`src/rtl/cpu_pkg.sv`:
```
// Shared definitions for the 8-bit CPU control path: opcodes, sequencer states,
// memory address select codes and the instruction class bundle.
package cpu_pkg;

  localparam int DATA_W = 8;
  localparam int ADDR_W = 4;

  localparam logic [3:0] OP_NOP = 4'h0;
  localparam logic [3:0] OP_LDA = 4'h1;
  localparam logic [3:0] OP_ADD = 4'h2;
  localparam logic [3:0] OP_SUB = 4'h3;
  localparam logic [3:0] OP_STA = 4'h4;
  localparam logic [3:0] OP_LDI = 4'h5;
  localparam logic [3:0] OP_JMP = 4'h6;
  localparam logic [3:0] OP_JZ  = 4'h7;
  localparam logic [3:0] OP_JC  = 4'h8;
  localparam logic [3:0] OP_OUT = 4'hE;
  localparam logic [3:0] OP_HLT = 4'hF;

  localparam logic [1:0] SEL_PC  = 2'd0;
  localparam logic [1:0] SEL_PC1 = 2'd1;
  localparam logic [1:0] SEL_IR  = 2'd2;

  typedef enum logic [2:0] {
    ST_FETCH,
    ST_DECODE,
    ST_MEM,
    ST_OPER,
    ST_EXEC,
    ST_HALT
  } state_t;

  typedef struct packed {
    logic needs_mem;
    logic two_byte;
    logic is_halt;
    logic is_jump;
  } instr_class_t;

endpackage

```
`src/rtl/control_sequencer_if.sv`:
```
// Bundle of signals between the sequencer and the memory, PC and accumulator
// datapath. The sequencer is the master; the datapath side is the slave.
interface control_sequencer_if;
  import cpu_pkg::*;

  logic              run;
  logic [DATA_W-1:0] mem_rdata;
  logic              z_flag;
  logic              c_flag;
  logic              pc_inc;
  logic              pc_skip;
  logic              pc_load;
  logic [ADDR_W-1:0] pc_data;
  logic [1:0]        mem_addr_sel;
  logic              mem_rd;
  logic              mem_wr;
  logic              acc_load;
  logic              acc_src;
  logic              alu_sub;
  logic              out_load;
  logic [DATA_W-1:0] ir;
  logic              halted;

  modport master (
    input  run, mem_rdata, z_flag, c_flag,
    output pc_inc, pc_skip, pc_load, pc_data, mem_addr_sel, mem_rd, mem_wr,
           acc_load, acc_src, alu_sub, out_load, ir, halted
  );

  modport slave (
    output run, mem_rdata, z_flag, c_flag,
    input  pc_inc, pc_skip, pc_load, pc_data, mem_addr_sel, mem_rd, mem_wr,
           acc_load, acc_src, alu_sub, out_load, ir, halted
  );

endinterface

```
`src/rtl/control_sequencer_instr_decode.sv`:
```
// Opcode classifier: maps an opcode to the class bits that steer the
// sequencer's path through MEM/OPER and its EXEC behaviour.
module instr_decode
  import cpu_pkg::*;
(
  input  logic [3:0]   opcode,
  output instr_class_t cls
);

  always_comb begin
    cls = '0;
    unique case (opcode)
      OP_LDA, OP_ADD, OP_SUB: cls.needs_mem = 1'b1;
      OP_LDI:                 cls.two_byte  = 1'b1;
      OP_HLT:                 cls.is_halt   = 1'b1;
      OP_JMP, OP_JZ, OP_JC:   cls.is_jump   = 1'b1;
      default:                cls = '0;
    endcase
  end

endmodule

```
`src/rtl/control_sequencer.sv`:
```
// Multi-cycle fetch/decode/execute sequencer: owns the instruction register and
// drives PC, memory, accumulator and output-register controls as Moore outputs.
module control_sequencer
  import cpu_pkg::*;
(
  input  logic                clk,
  input  logic                reset,
  control_sequencer_if.master bus
);

  state_t            state;
  state_t            state_next;
  logic [DATA_W-1:0] ir_q;
  logic [3:0]        dec_op;
  instr_class_t      cls;
  logic              take;

  // In DECODE the instruction is still on mem_rdata; afterwards it lives in ir_q.
  assign dec_op = (state == ST_DECODE) ? bus.mem_rdata[7:4] : ir_q[7:4];

  instr_decode u_decode (
    .opcode (dec_op),
    .cls    (cls)
  );

  always_ff @(posedge clk or posedge reset) begin
    if (reset) begin
      state <= ST_FETCH;
      ir_q  <= '0;
    end else begin
      // NOTE: non-blocking so every register samples pre-edge values together.
      state <= state_next;
      if (state == ST_DECODE) ir_q <= bus.mem_rdata;
    end
  end

  assign bus.ir      = ir_q;
  assign bus.pc_data = ir_q[ADDR_W-1:0];

  always_comb begin
    // NOTE: every output defaulted first so no path through the case infers a latch.
    state_next       = state;
    take             = 1'b0;
    bus.pc_inc       = 1'b0;
    bus.pc_skip      = 1'b0;
    bus.pc_load      = 1'b0;
    bus.mem_addr_sel = SEL_PC;
    bus.mem_rd       = 1'b0;
    bus.mem_wr       = 1'b0;
    bus.acc_load     = 1'b0;
    bus.acc_src      = 1'b0;
    bus.alu_sub      = 1'b0;
    bus.out_load     = 1'b0;
    bus.halted       = 1'b0;

    // Outputs are forced quiet while reset is held, even though state is FETCH.
    if (!reset) begin
      unique case (state)
        ST_FETCH: begin
          if (bus.run) begin
            bus.mem_rd = 1'b1;
            state_next = ST_DECODE;
          end
        end
        ST_DECODE: begin
          if (cls.is_halt)        state_next = ST_HALT;
          else if (cls.needs_mem) state_next = ST_MEM;
          else if (cls.two_byte)  state_next = ST_OPER;
          else                    state_next = ST_EXEC;
        end
        ST_MEM: begin
          bus.mem_rd       = 1'b1;
          bus.mem_addr_sel = SEL_IR;
          state_next       = ST_EXEC;
        end
        ST_OPER: begin
          bus.mem_rd       = 1'b1;
          bus.mem_addr_sel = SEL_PC1;
          state_next       = ST_EXEC;
        end
        ST_EXEC: begin
          state_next = ST_FETCH;
          if (cls.needs_mem) begin
            bus.acc_load = 1'b1;
            bus.acc_src  = (dec_op == OP_LDA);
            bus.alu_sub  = (dec_op == OP_SUB);
            bus.pc_inc   = 1'b1;
          end else if (cls.two_byte) begin
            bus.acc_load = 1'b1;
            bus.acc_src  = 1'b1;
            bus.pc_skip  = 1'b1;
          end else if (cls.is_jump) begin
            take = (dec_op == OP_JMP)
                || ((dec_op == OP_JZ) && bus.z_flag)
                || ((dec_op == OP_JC) && bus.c_flag);
            bus.pc_load = take;
            bus.pc_inc  = !take;
          end else begin
            bus.pc_inc = 1'b1;
            if (dec_op == OP_STA) begin
              bus.mem_wr       = 1'b1;
              bus.mem_addr_sel = SEL_IR;
            end
            if (dec_op == OP_OUT) bus.out_load = 1'b1;
          end
        end
        ST_HALT: bus.halted = 1'b1;
        default: state_next = ST_FETCH;
      endcase
    end
  end

endmodule

```
`src/flat_wrapper.sv`:
```
// flat-port wrapper written by rule: the top's interface ports become plain ports
module control_sequencer_flat import cpu_pkg::*;
  (clk, reset, bus_run, bus_mem_rdata, bus_z_flag, bus_c_flag, bus_pc_inc, bus_pc_skip, bus_pc_load, bus_pc_data, bus_mem_addr_sel, bus_mem_rd, bus_mem_wr, bus_acc_load, bus_acc_src, bus_alu_sub, bus_out_load, bus_ir, bus_halted);
  control_sequencer_if bus_i ();
  input  logic clk;
  input  logic reset;
  input wire logic [$bits(bus_i.run)-1:0] bus_run;
  input wire logic [$bits(bus_i.mem_rdata)-1:0] bus_mem_rdata;
  input wire logic [$bits(bus_i.z_flag)-1:0] bus_z_flag;
  input wire logic [$bits(bus_i.c_flag)-1:0] bus_c_flag;
  output wire logic [$bits(bus_i.pc_inc)-1:0] bus_pc_inc;
  output wire logic [$bits(bus_i.pc_skip)-1:0] bus_pc_skip;
  output wire logic [$bits(bus_i.pc_load)-1:0] bus_pc_load;
  output wire logic [$bits(bus_i.pc_data)-1:0] bus_pc_data;
  output wire logic [$bits(bus_i.mem_addr_sel)-1:0] bus_mem_addr_sel;
  output wire logic [$bits(bus_i.mem_rd)-1:0] bus_mem_rd;
  output wire logic [$bits(bus_i.mem_wr)-1:0] bus_mem_wr;
  output wire logic [$bits(bus_i.acc_load)-1:0] bus_acc_load;
  output wire logic [$bits(bus_i.acc_src)-1:0] bus_acc_src;
  output wire logic [$bits(bus_i.alu_sub)-1:0] bus_alu_sub;
  output wire logic [$bits(bus_i.out_load)-1:0] bus_out_load;
  output wire logic [$bits(bus_i.ir)-1:0] bus_ir;
  output wire logic [$bits(bus_i.halted)-1:0] bus_halted;
  assign bus_i.run = bus_run;
  assign bus_i.mem_rdata = bus_mem_rdata;
  assign bus_i.z_flag = bus_z_flag;
  assign bus_i.c_flag = bus_c_flag;
  assign bus_pc_inc = bus_i.pc_inc;
  assign bus_pc_skip = bus_i.pc_skip;
  assign bus_pc_load = bus_i.pc_load;
  assign bus_pc_data = bus_i.pc_data;
  assign bus_mem_addr_sel = bus_i.mem_addr_sel;
  assign bus_mem_rd = bus_i.mem_rd;
  assign bus_mem_wr = bus_i.mem_wr;
  assign bus_acc_load = bus_i.acc_load;
  assign bus_acc_src = bus_i.acc_src;
  assign bus_alu_sub = bus_i.alu_sub;
  assign bus_out_load = bus_i.out_load;
  assign bus_ir = bus_i.ir;
  assign bus_halted = bus_i.halted;
  control_sequencer u_core (.clk(clk), .reset(reset), .bus(bus_i));
endmodule
```
`config.mk`:
```
export PLATFORM = asap7
export DESIGN_NAME = control_sequencer_flat
export DESIGN_NICKNAME = d
export VERILOG_FILES = /design/src/rtl/cpu_pkg.sv /design/src/rtl/control_sequencer_if.sv /design/src/rtl/control_sequencer_instr_decode.sv /design/src/rtl/control_sequencer.sv /design/src/flat_wrapper.sv
export SDC_FILE = /design/constraint.sdc
export NUM_CORES = 1
export LEC_CHECK = 0
export ABC_AREA = 1
export ABC_CLOCK_PERIOD_IN_PS = 440
export BUFFER_PORTS_ARGS = -buffer_cell BUFx3_ASAP7_75t_R
export CORE_UTILIZATION = 35
export CORNER = WC
export DETAILED_ROUTE_END_ITERATION = 10
export SKIP_LAST_GASP = 1
export SLEW_MARGIN = 5
export SYNTH_ARGS = -nofsm -noshare
export SYNTH_HDL_FRONTEND = slang
export SYNTH_SLANG_ARGS = --single-unit
```
`constraint.sdc`:
```
# times in ps, capacitances in fF
create_clock -name clk -period 440 [get_ports clk]
set_input_delay 44 -clock clk [delete_from_list [all_inputs] [get_ports clk]]
set_output_delay 44 -clock clk [all_outputs]
set_load 1 [all_outputs]
```
==> flow_summary.toml, run 1 <==
[synthesis]
syn_inst = 113
synthArstFlopShare_pct = 100
synth_flop_cell = "DFFASRHQNx1"
ys_ff_latch = 11
synthTopCellsByCount = "INVx1 (18), OAI21x1 (17), NAND2x1 (13), NOR2x1 (12), DFFASRHQNx1 (11)"
synth_most_common_cell = "INVx1"
yosysTopAreaCell = "DFFASRHQNx1"
synth_top_area_share_pct = 30.7
syn_avg_cell_area_sq_um = 0.120
ys_seq_area_share_pct = 30.7
syn_area_sq_um = 13.6
synthTopCellsByArea = "DFFASRHQNx1 (31%), OAI21x1 (15%), NAND2x1 (8.4%)"
ys_warn_count = 1
synth_cell_type_count = 23

[timing]
setup_slack_ps = -65.2
final_max_slew_viol_count = 0
min_period_over_period_pct = 115
max-slew-margin-rel_pct = 68.9
fmax_ghz = 1.98
worst-slew-pin-transition_ps = 99.6
timing.final.crit_period_ps = 505
final_hold_viol_count = 0
skew_ps = 5.80
hold_ws_ps = 25.6
setup_violations = 12
rsz0062_at_grt = "yes"

[clock_tree]
cts_tree = "built"
postCtsHoldBufs = 0
clk_pin_slew_worst_paths_ps = 38
clk_latency_ps = 61
cts_root_buf = "BUFx2"
clock_sinks = 11
h-tree-depth = 1
clk_path_buf_depth = 2
cts_made_buffers = 3

[global_routing]
grt_max_degree = 16
grt_pass1_wl_um = 538
grtUsagem2_pct = 12.2
grt-busiest-layer = "M3"
m4_usage_pct = 2.70
grt-ovfl-total = 0
grt_use_m3_pct = 13.0
grt_pass1_vias = 1219
grt_usage_pct = 6.24

[worst_setup_path]
path_class = "flip-flop to primary output"
cp_data_arrival_time_ps = 461
cp-end-kind = "primary output"
crit_path_start = "u_core.state[1]"
r2r_start = "u_core.state[1]"
crit_fanout = 7
crit_required_ps = 396
start_kind = "flip-flop"

[place]
place.gp.congestion = 0.513
dp_hpwl_um = 259
io_buffers = 36
post-place-ws_ps = -7.18

[detailed_routing]
postRouteWirelength_um = 326
dr_total_vias = 1215
drt_first_pass_iters = 2
ant_nets = 0
drt_iter0_markers = 34
drc = 0
viasPerCell = 5.24
wl_per_cell_um = 1.41

[min_path]
min_path_type = "primary input to flip-flop"
hp-start = "bus_mem_rdata[0]"

[floorplan]
coreArea_sq_um = 36.6
num_rows = 22
die_x_um = 8.23
dieArea_sq_um = 67.7
die_h_um = 8.23
ios = 37
initial_core_util_pct = 37.1

[layout]
antennaDiodeCount = 0
fin_util_pct = 57.5
fill_cells = 203
nets = 202
area.growth.synth_to_final_pct = 55.0
layout-drive-gt1-share_pct = 46.3

[power]
power_density_nw_per_um2 = 12700
p_leak_nw = 252
vdd_drop_max_mv = 3.56

[run_status]
violations = "negative setup slack"
outcome = "finished with violations"

[flow_run]
cap_violations = 0
==> flip-flops by register name, indices dropped and copies added, names as in the netlist <==
register / count
u_core.bus.ir: 8
u_core.state: 3
==> kinds of logic (layout without fill, tap and decap cells) <==
family | Yosys count | in the layout | synth area share (%)
flip-flops | 11 | 11 | 30.7
other | 1 | 11 | 0.322
AND/OR/NAND/NOR | 48 | 48 | 35.4
buffers and inverters | 27 | 92 | 11.8
AO/OA/AOI/OAI | 26 | 26 | 21.7
==> worst paths after layout <==
check | slack (ps) | endpoint | depth (start not counted)
max | -65 | bus_pc_load | 9
min | 26 | u_core.bus.ir[0] | 3
max reg2reg | -31 | u_core.state[2] | 12
min reg2reg | 107 | u_core.bus.ir[2] | 2
max in group asynchronous | 373 | u_core.bus.ir[1] | 3
min in group asynchronous | 29 | u_core.state[0] | 3
==> final cells by class <==
class,instances,area [sq um],share of cell area [%]
clock buffer,4,0.292,1.39
multi-input combinational,74,7.87,37.4
tap,44,1.28,6.10
inverter,19,0.904,4.30
timing repair buffer,69,6.04,28.7
tie,11,0.481,2.29
sequential,11,4.17,19.8
==> placed cells by master (no fill, tap or decap) <==
| master | n |
|---|---|
| AND2x2 | 3 |
| AND2x4 | 1 |
| AND3x1 | 8 |
| AND4x2 | 2 |
| AND5x1 | 1 |
| AO21x1 | 5 |
| AO221x1 | 1 |
| AOI21x1 | 2 |
| BUFx2 | 24 |
| BUFx3 | 44 |
| BUFx6f | 5 |
| DFFASRHQNx1 | 11 |
| INVx1 | 16 |
| INVx2 | 2 |
| INVx4 | 1 |
| NAND2x1 | 12 |
| NAND2x2 | 2 |
| NAND3x1 | 1 |
| NOR2x1 | 12 |
| NOR2x2 | 3 |
| NOR3x1 | 3 |
| OAI21x1 | 17 |
| OAI22x1 | 1 |
| TIEHIx1 | 11 |
==> per-layer routing <==
metal / wire (um) / vias to the layer above
M1: - / 497
M2: 116 / 632
M3: 161 / 72
M4: 37 / 14
M5: 12 / 0
M6: 0 / 0
M7: 0 / -
==> metrics by stage <==
step	total power [mW]	std cells	setup TNS (ps)	area [sq um]
after floorplan	0.173	123	-18.1	14.1
after global placement	0.228	215	-6.65	19.5
after detailed placement	0.229	215	-10.6	19.5
after CTS	0.262	229	-529	20.7
after global routing	0.279	232	-726	21.0
final	0.267	232	-544	21.0
==> critical path, cell delays in order, from the launching register on <==
cell,delay (ps)
DFFASRHQNx1,120
INVx4,24
NOR2x2,21
NAND2x2,41
OAI21x1,43
NAND2x1,38
NOR3x1,34
NOR2x1,31
NOR2x2,18
BUFx3,29
==> power by group <==
part | internal, mW | switching, mW
Sequential | 0.0388 | 0.00647
Clock | 0.00716 | 0.00841
Combinational | 0.0978 | 0.108
==> repair_timing <==
action | 4_1_cts | 5_1_grt
endpoints found under the setup margin | 10 | 13
resized for setup | 6 | 4
pin swaps | 5 | 6
cloned | 0 | 0
setup buffers | 10 | 3
Note: power is estimated with default switching activity, not from simulation.
==> run 2, diff against run 1 <==
--- a/config.mk
+++ b/config.mk
@@ -10,9 +10,12 @@
 export BUFFER_PORTS_ARGS = -buffer_cell BUFx3_ASAP7_75t_R
 export CORE_UTILIZATION = 35
 export CORNER = WC
+export CTS_CLUSTER_DIAMETER = 40
 export DETAILED_ROUTE_END_ITERATION = 10
 export SKIP_LAST_GASP = 1
 export SLEW_MARGIN = 5
 export SYNTH_ARGS = -nofsm -noshare
 export SYNTH_HDL_FRONTEND = slang
+export SYNTH_HIERARCHICAL = 1
+export SYNTH_MINIMUM_KEEP_SIZE = 0
 export SYNTH_SLANG_ARGS = --single-unit
==> flow_summary.toml, run 2 <==
[synthesis]
synthTopCellsByArea = "DFFASRHQNx1 (29%), AO21x1 (8.4%), INVx1 (6.9%)"
syn_area_sq_um = 14.6
syn_inst = 122
yosysTopAreaCell = "DFFASRHQNx1"
ys_warn_count = 34
synth_flop_cell = "DFFASRHQNx1"
synth_cell_type_count = 27
syn_avg_cell_area_sq_um = 0.120
synthArstFlopShare_pct = 100
synth_top_area_share_pct = 28.5
ys_ff_latch = 11
synth_most_common_cell = "INVx1"
synthTopCellsByCount = "INVx1 (23), AO21x1 (14), DFFASRHQNx1 (11), NOR2x1 (9)"
ys_seq_area_share_pct = 28.5

[detailed_routing]
viasPerCell = 5.16
postRouteWirelength_um = 356
drt_first_pass_iters = 2
m2_length_um = 130
highest_layer = "M5"
ant_nets = 0
dr_wl_m3_um = 170
wl_per_cell_um = 1.38
dr_total_vias = 1332
drt_iter0_markers = 16
wl_m4_um = 35
drc = 0

[clock_tree]
clock_sinks = 11
cts_tree = "built"
cts_root_buf = "BUFx2"
cts_made_buffers = 3
clk_latency_ps = 60
postCtsHoldBufs = 0
clk_path_buf_depth = 2
h-tree-depth = 1
clk_pin_slew_worst_paths_ps = 34

[layout]
nets = 226
final_common_cell = "BUFx3"
area.growth.synth_to_final_pct = 58.6
antennaDiodeCount = 0
layout-drive-gt1-share_pct = 57.1
final_cell_mix = "BUFx3 (48), BUFx2 (35), INVx1 (20), AO21x1 (14)"
largest_register_ffs = 8

[timing]
rsz0062_at_grt = "yes"
final_max_slew_viol_count = 0
max-slew-margin-rel_pct = 71.3
worst-slew-pin-transition_ps = 91.7
timing.final.crit_period_ps = 595
fmax_ghz = 1.68
min_period_over_period_pct = 135
finalSetupTns_ps = -1560
setup_slack_ps = -155
skew_ps = 3.87
setup_violations = 12
final_hold_viol_count = 0

[power]
p_leak_nw = 293
p_clk_share_pct = 4.8
fin_total_pwr_mw = 0.317
internal_power_mw = 0.174
switching_share_pct = 45.1
switchingPower_mw = 0.143
power_frac_seq_pct = 14.5
power_density_nw_per_um2 = 13700
vdd_drop_max_mv = 3.68
p_comb_share_pct = 80.7

[worst_setup_path]
cpPeakStageDelay_ps = 126
cp-end-kind = "primary output"
crit_path_cell_trace = "INVx3, NAND3x2, NOR2x2, NOR2x2, INVx1, AND4x2, NOR2x1, NAND2x1, NOR2x1, AND3x2, AO21x2, BUFx3"
path_buf_inv = 3
crit_family = "simple AND/OR/NAND/NOR gates"
start_kind = "flip-flop"
regToRegSetupSlack_ps = -97
path_class = "flip-flop to primary output"
cp_slowest_cell = "DFFASRHQNx1"
cp_data_arrival_time_ps = 551
crit_required_ps = 396
crit_fanout = 6

[global_routing]
grt_pass1_wl_um = 589
grt-ovfl-total = 0
grt_max_degree = 15
grt_pass1_vias = 1333
grt_usage_pct = 6.77

[flow_run]
cap_violations = 0

[place]
place.gp.congestion = 0.516
dp_hpwl_um = 305
io_buffers = 36

[floorplan]
dieArea_sq_um = 71.6
ios = 37
coreArea_sq_um = 39.9
initial_core_util_pct = 36.6
die_x_um = 8.46
num_rows = 23
die_h_um = 8.46

[run_status]
outcome = "finished with violations"
violations = "negative setup slack"

[min_path]
min_path_type = "primary input to flip-flop"
-- run 2: cell families (layout without fill, tap and decap cells) --
logic type             count (synthesis)  count (layout)  share of synthesized area [%]
other                                  1              11                          0.299
AND/OR/NAND/NOR                       51              51                           40.6
buffers and inverters                 34             114                           13.3
flip-flops                            11              11                           28.5
AO/OA/AOI/OAI                         25              25                           17.3
-- run 2: what timing repair did --
action	in CTS	in global routing
endpoints found under the setup margin	12	12
pin swaps	10	1
setup buffers	5	1
resized for setup	15	0
-- run 2: power groups by stage --
stage                     registers [mW]  logic (mW)  clock network (mW)
after floorplan                   0.0454       0.153                   0
final                             0.0459       0.256              0.0152
after detailed placement          0.0463       0.234                   0
after CTS                         0.0461       0.255              0.0155
after global placement            0.0462       0.232                   0
after global routing              0.0465       0.268              0.0161
-- run 2: final timing paths --
path,start,to,cells past startpoint
worst max-delay path,u_core/state[0],bus_mem_addr_sel[1],12
worst min-delay path,bus_mem_rdata[1],u_core/bus.ir[1],2
worst max register to register,u_core/state[0],u_core/state[1],13
worst min register to register,u_core/bus.ir[1],u_core/bus.ir[1],3
max in group asynchronous,reset,u_core/bus.ir[6],3
min in group asynchronous,reset,u_core/state[1],3
-- run 2: worst register-to-register path, delay by kind of cell (launching register included) --
family | cells | stage delay, ps
compound gates | 2 | 50
flops | 1 | 120
buf+inv | 5 | 129
simple gates | 6 | 214
-- run 2: through the flow --
step / std cells / setup slack, ps / instance area (sq um) / hold WS (ps) / util [%]
2_1_floorplan: 132 / -103 / 15.1 / 54.6 / -
3_3_place_gp: 248 / -86.5 / 22.1 / 79.0 / 55.4
3_5_place_dp: 248 / -92.1 / 22.1 / 78.8 / 55.4
4_1_cts: 257 / -153 / 23.1 / 7.85 / 57.9
5_1_grt: 258 / -179 / 23.2 / 5.69 / 58.1
6_report: 258 / -155 / 23.2 / 9.15 / 58.1
-- run 2: per-layer routing --
metal / up-vias / track usage (%)
M3: 78 / 14.4
M7: - / 0
M6: 0 / 0
M2: 690 / 13.1
M5: 0 / 3.09
M1: 550 / -
M4: 14 / 2.40
-- run 2: area by class of cell --
| class | count | area (sq um) |
|---|---|---|
| fill | 229 | 16.7 |
| multi-input combinational | 76 | 8.59 |
| timing repair buffer | 82 | 6.90 |
| sequential | 11 | 4.17 |
| inverter | 28 | 1.43 |
| tap | 46 | 1.34 |
| tie | 11 | 0.481 |
| clock buffer | 4 | 0.292 |
==> run 3, diff against run 2 <==
--- a/config.mk
+++ b/config.mk
@@ -7,11 +7,12 @@
 export LEC_CHECK = 0
 export ABC_AREA = 1
 export ABC_CLOCK_PERIOD_IN_PS = 440
-export BUFFER_PORTS_ARGS = -buffer_cell BUFx3_ASAP7_75t_R
 export CORE_UTILIZATION = 35
 export CORNER = WC
+export CTS_BUF_LIST = BUFx8_ASAP7_75t_R
 export CTS_CLUSTER_DIAMETER = 40
 export DETAILED_ROUTE_END_ITERATION = 10
+export DONT_BUFFER_PORTS = 1
 export SKIP_LAST_GASP = 1
 export SLEW_MARGIN = 5
 export SYNTH_ARGS = -nofsm -noshare
==> flow_summary.toml, run 3 (same netlist as run 2, synthesis figures left out) <==
[floorplan]
coreArea_sq_um = 39.9
ios = 37
num_rows = 23
dieArea_sq_um = 71.6
initial_core_util_pct = 36.6
die_x_um = 8.46
die_h_um = 8.46

[layout]
nets = 192
largest_register_ffs = 8
design_area_sq_um = 20.3
antennaDiodeCount = 0
fin_util_pct = 50.7
final_cell_mix = "BUFx2 (39), INVx1 (23), AO21x1 (14), DFFASRHQNx1 (11), TIEHIx1 (11)"
area.growth.synth_to_final_pct = 38.5
layout-drive-gt1-share_pct = 46.6
fill_cells = 212
final_common_cell = "BUFx2"

[worst_setup_path]
cpPeakStageDelay_ps = 119
regToRegSetupSlack_ps = -84
path_class = "flip-flop to primary output"
crit_family = "simple AND/OR/NAND/NOR gates"
crit_required_ps = 396
cp_data_arrival_time_ps = 528
cp-end-kind = "primary output"
path_buf_inv = 3
start_kind = "flip-flop"
crit_path_cell_trace = "INVx3, BUFx3, NAND2x1, OAI21x1, NAND2x2, INVx4, AND4x2, NOR2x1, NAND2x1, NOR2x1, AND3x2, AO21x2"
cp_slowest_cell = "DFFASRHQNx1"
crit_fanout = 3

[clock_tree]
cts_tree = "built"
cts_made_buffers = 3
clk_latency_ps = 60
h-tree-depth = 1
cts_root_buf = "BUFx8"
clk_pin_slew_worst_paths_ps = 17
clk_path_buf_depth = 2
clock_sinks = 11

[global_routing]
grtUsagem2_pct = 11.8
grt_usage_pct = 5.90
grt-busiest-layer = "M3"
grt-ovfl-total = 0
grt_max_degree = 15
grt_pass1_wl_um = 511
grt_pass1_vias = 1176
grt_use_m3_pct = 11.9
m4_usage_pct = 2.28

[timing]
hold_ws_ps = 5.02
setup_violations = 12
min_period_over_period_pct = 130
final_hold_viol_count = 0
worst-slew-pin-transition_ps = 91.1
skew_ps = 1.36
timing.final.crit_period_ps = 572
final_max_slew_viol_count = 0
fmax_ghz = 1.75
rsz0062_at_grt = "yes"
setup_slack_ps = -132
max-slew-margin-rel_pct = 71.5

[detailed_routing]
drc = 0
dr_total_vias = 1195
viasPerCell = 5.33
drt_iter0_markers = 21
ant_nets = 0
drt_first_pass_iters = 2
wl_per_cell_um = 1.42
postRouteWirelength_um = 319

[place]
place.gp.congestion = 0.533
io_buffers = 0
dp_hpwl_um = 269
placed_cell_area_sq_um = 18.8

[power]
power_density_nw_per_um2 = 14500
vdd_drop_max_mv = 3.75
p_leak_nw = 219
fin_total_pwr_mw = 0.294

[run_status]
violations = "negative setup slack"
outcome = "finished with violations"

[min_path]
min_path_type = "primary input to asynchronous set/reset pin"

[flow_run]
cap_violations = 0
-- run 3: cell count changes in the layout (fill, tap and decap cells not counted), moves of 3 or more --
cell | previous run | this run
BUFx3 | 48 | 6
BUFx2 | 35 | 39
BUFx8 | 0 | 3
INVx1 | 20 | 23
-- run 3: path summary, 6_finish.rpt --
| kind | cells after the start | endpoint | from |
|---|---|---|---|
| max in group asynchronous | 2 | u_core/bus.ir[0] | reset |
| min in group clk | 2 | u_core/bus.ir[2] | bus_mem_rdata[2] |
| worst max-delay path | 12 | bus_mem_addr_sel[1] | u_core/state[0] |
| worst min register to register | 2 | u_core/state[1] | u_core/state[1] |
| worst min-delay path | 2 | u_core/state[1] | reset |
| worst max register to register | 13 | u_core/state[1] | u_core/state[0] |
-- run 3: routing by layer --
| layer | share of wire, % | wire [um] | vias up |
|---|---|---|---|
| M3 | 47 | 150 | 76 |
| M4 | 12 | 39 | 21 |
| M2 | 35 | 113 | 616 |
| M5 | 5.0 | 16 | 0 |
| M1 | - | - | 482 |
| M7 | 0 | 0 | - |
| M6 | 0 | 0 | 0 |
-- run 3: power breakdown --
group          total [mW]  internal [mW]  switching (mW)
logic               0.221          0.102           0.119
registers          0.0468         0.0397         0.00706
clock network      0.0265         0.0184         0.00814
-- run 3: cell type report --
type | count | area, sq um | share of cell area (%)
multi-input cells | 76 | 8.53 | 42.1
flip-flops and latches | 11 | 4.17 | 20.6
repair buffers | 48 | 3.78 | 18.6
inverters | 28 | 1.39 | 6.84
well taps | 46 | 1.34 | 6.62
clock buffers | 3 | 0.525 | 2.59
tie cells | 11 | 0.481 | 2.38
clock inverters | 1 | 0.0437 | 0.216
-- run 3: stage by stage --
step	setup slack, ps	instances	setup TNS [ps]
2_1_floorplan	-103	132	-624
3_3_place_gp	-65.8	209	-480
3_5_place_dp	-67.8	209	-505
4_1_cts	-133	221	-1150
5_1_grt	-150	224	-1405
6_report	-132	224	-1181
-- run 3: worst reg2reg max path, stage by stage, from the launching register on --
cell	delay, ps
DFFASRHQNx1	119
INVx3	32
BUFx3	34
NAND2x1	14
OAI21x1	25
NAND2x2	25
BUFx6f	33
NOR3x1	30
INVx1	23
BUFx2	32
BUFx2	29
AO21x1	35
OR3x1	51
OAI21x1	14
-- run 3: timing repair --
item                                    in CTS  in global routing
hold buffers                                 4                  0
pin swaps                                    1                  1
setup buffers                                4                  3
resized for setup                            4                  2
hold endpoints to repair                     4                  0
endpoints found under the setup margin      12                 12
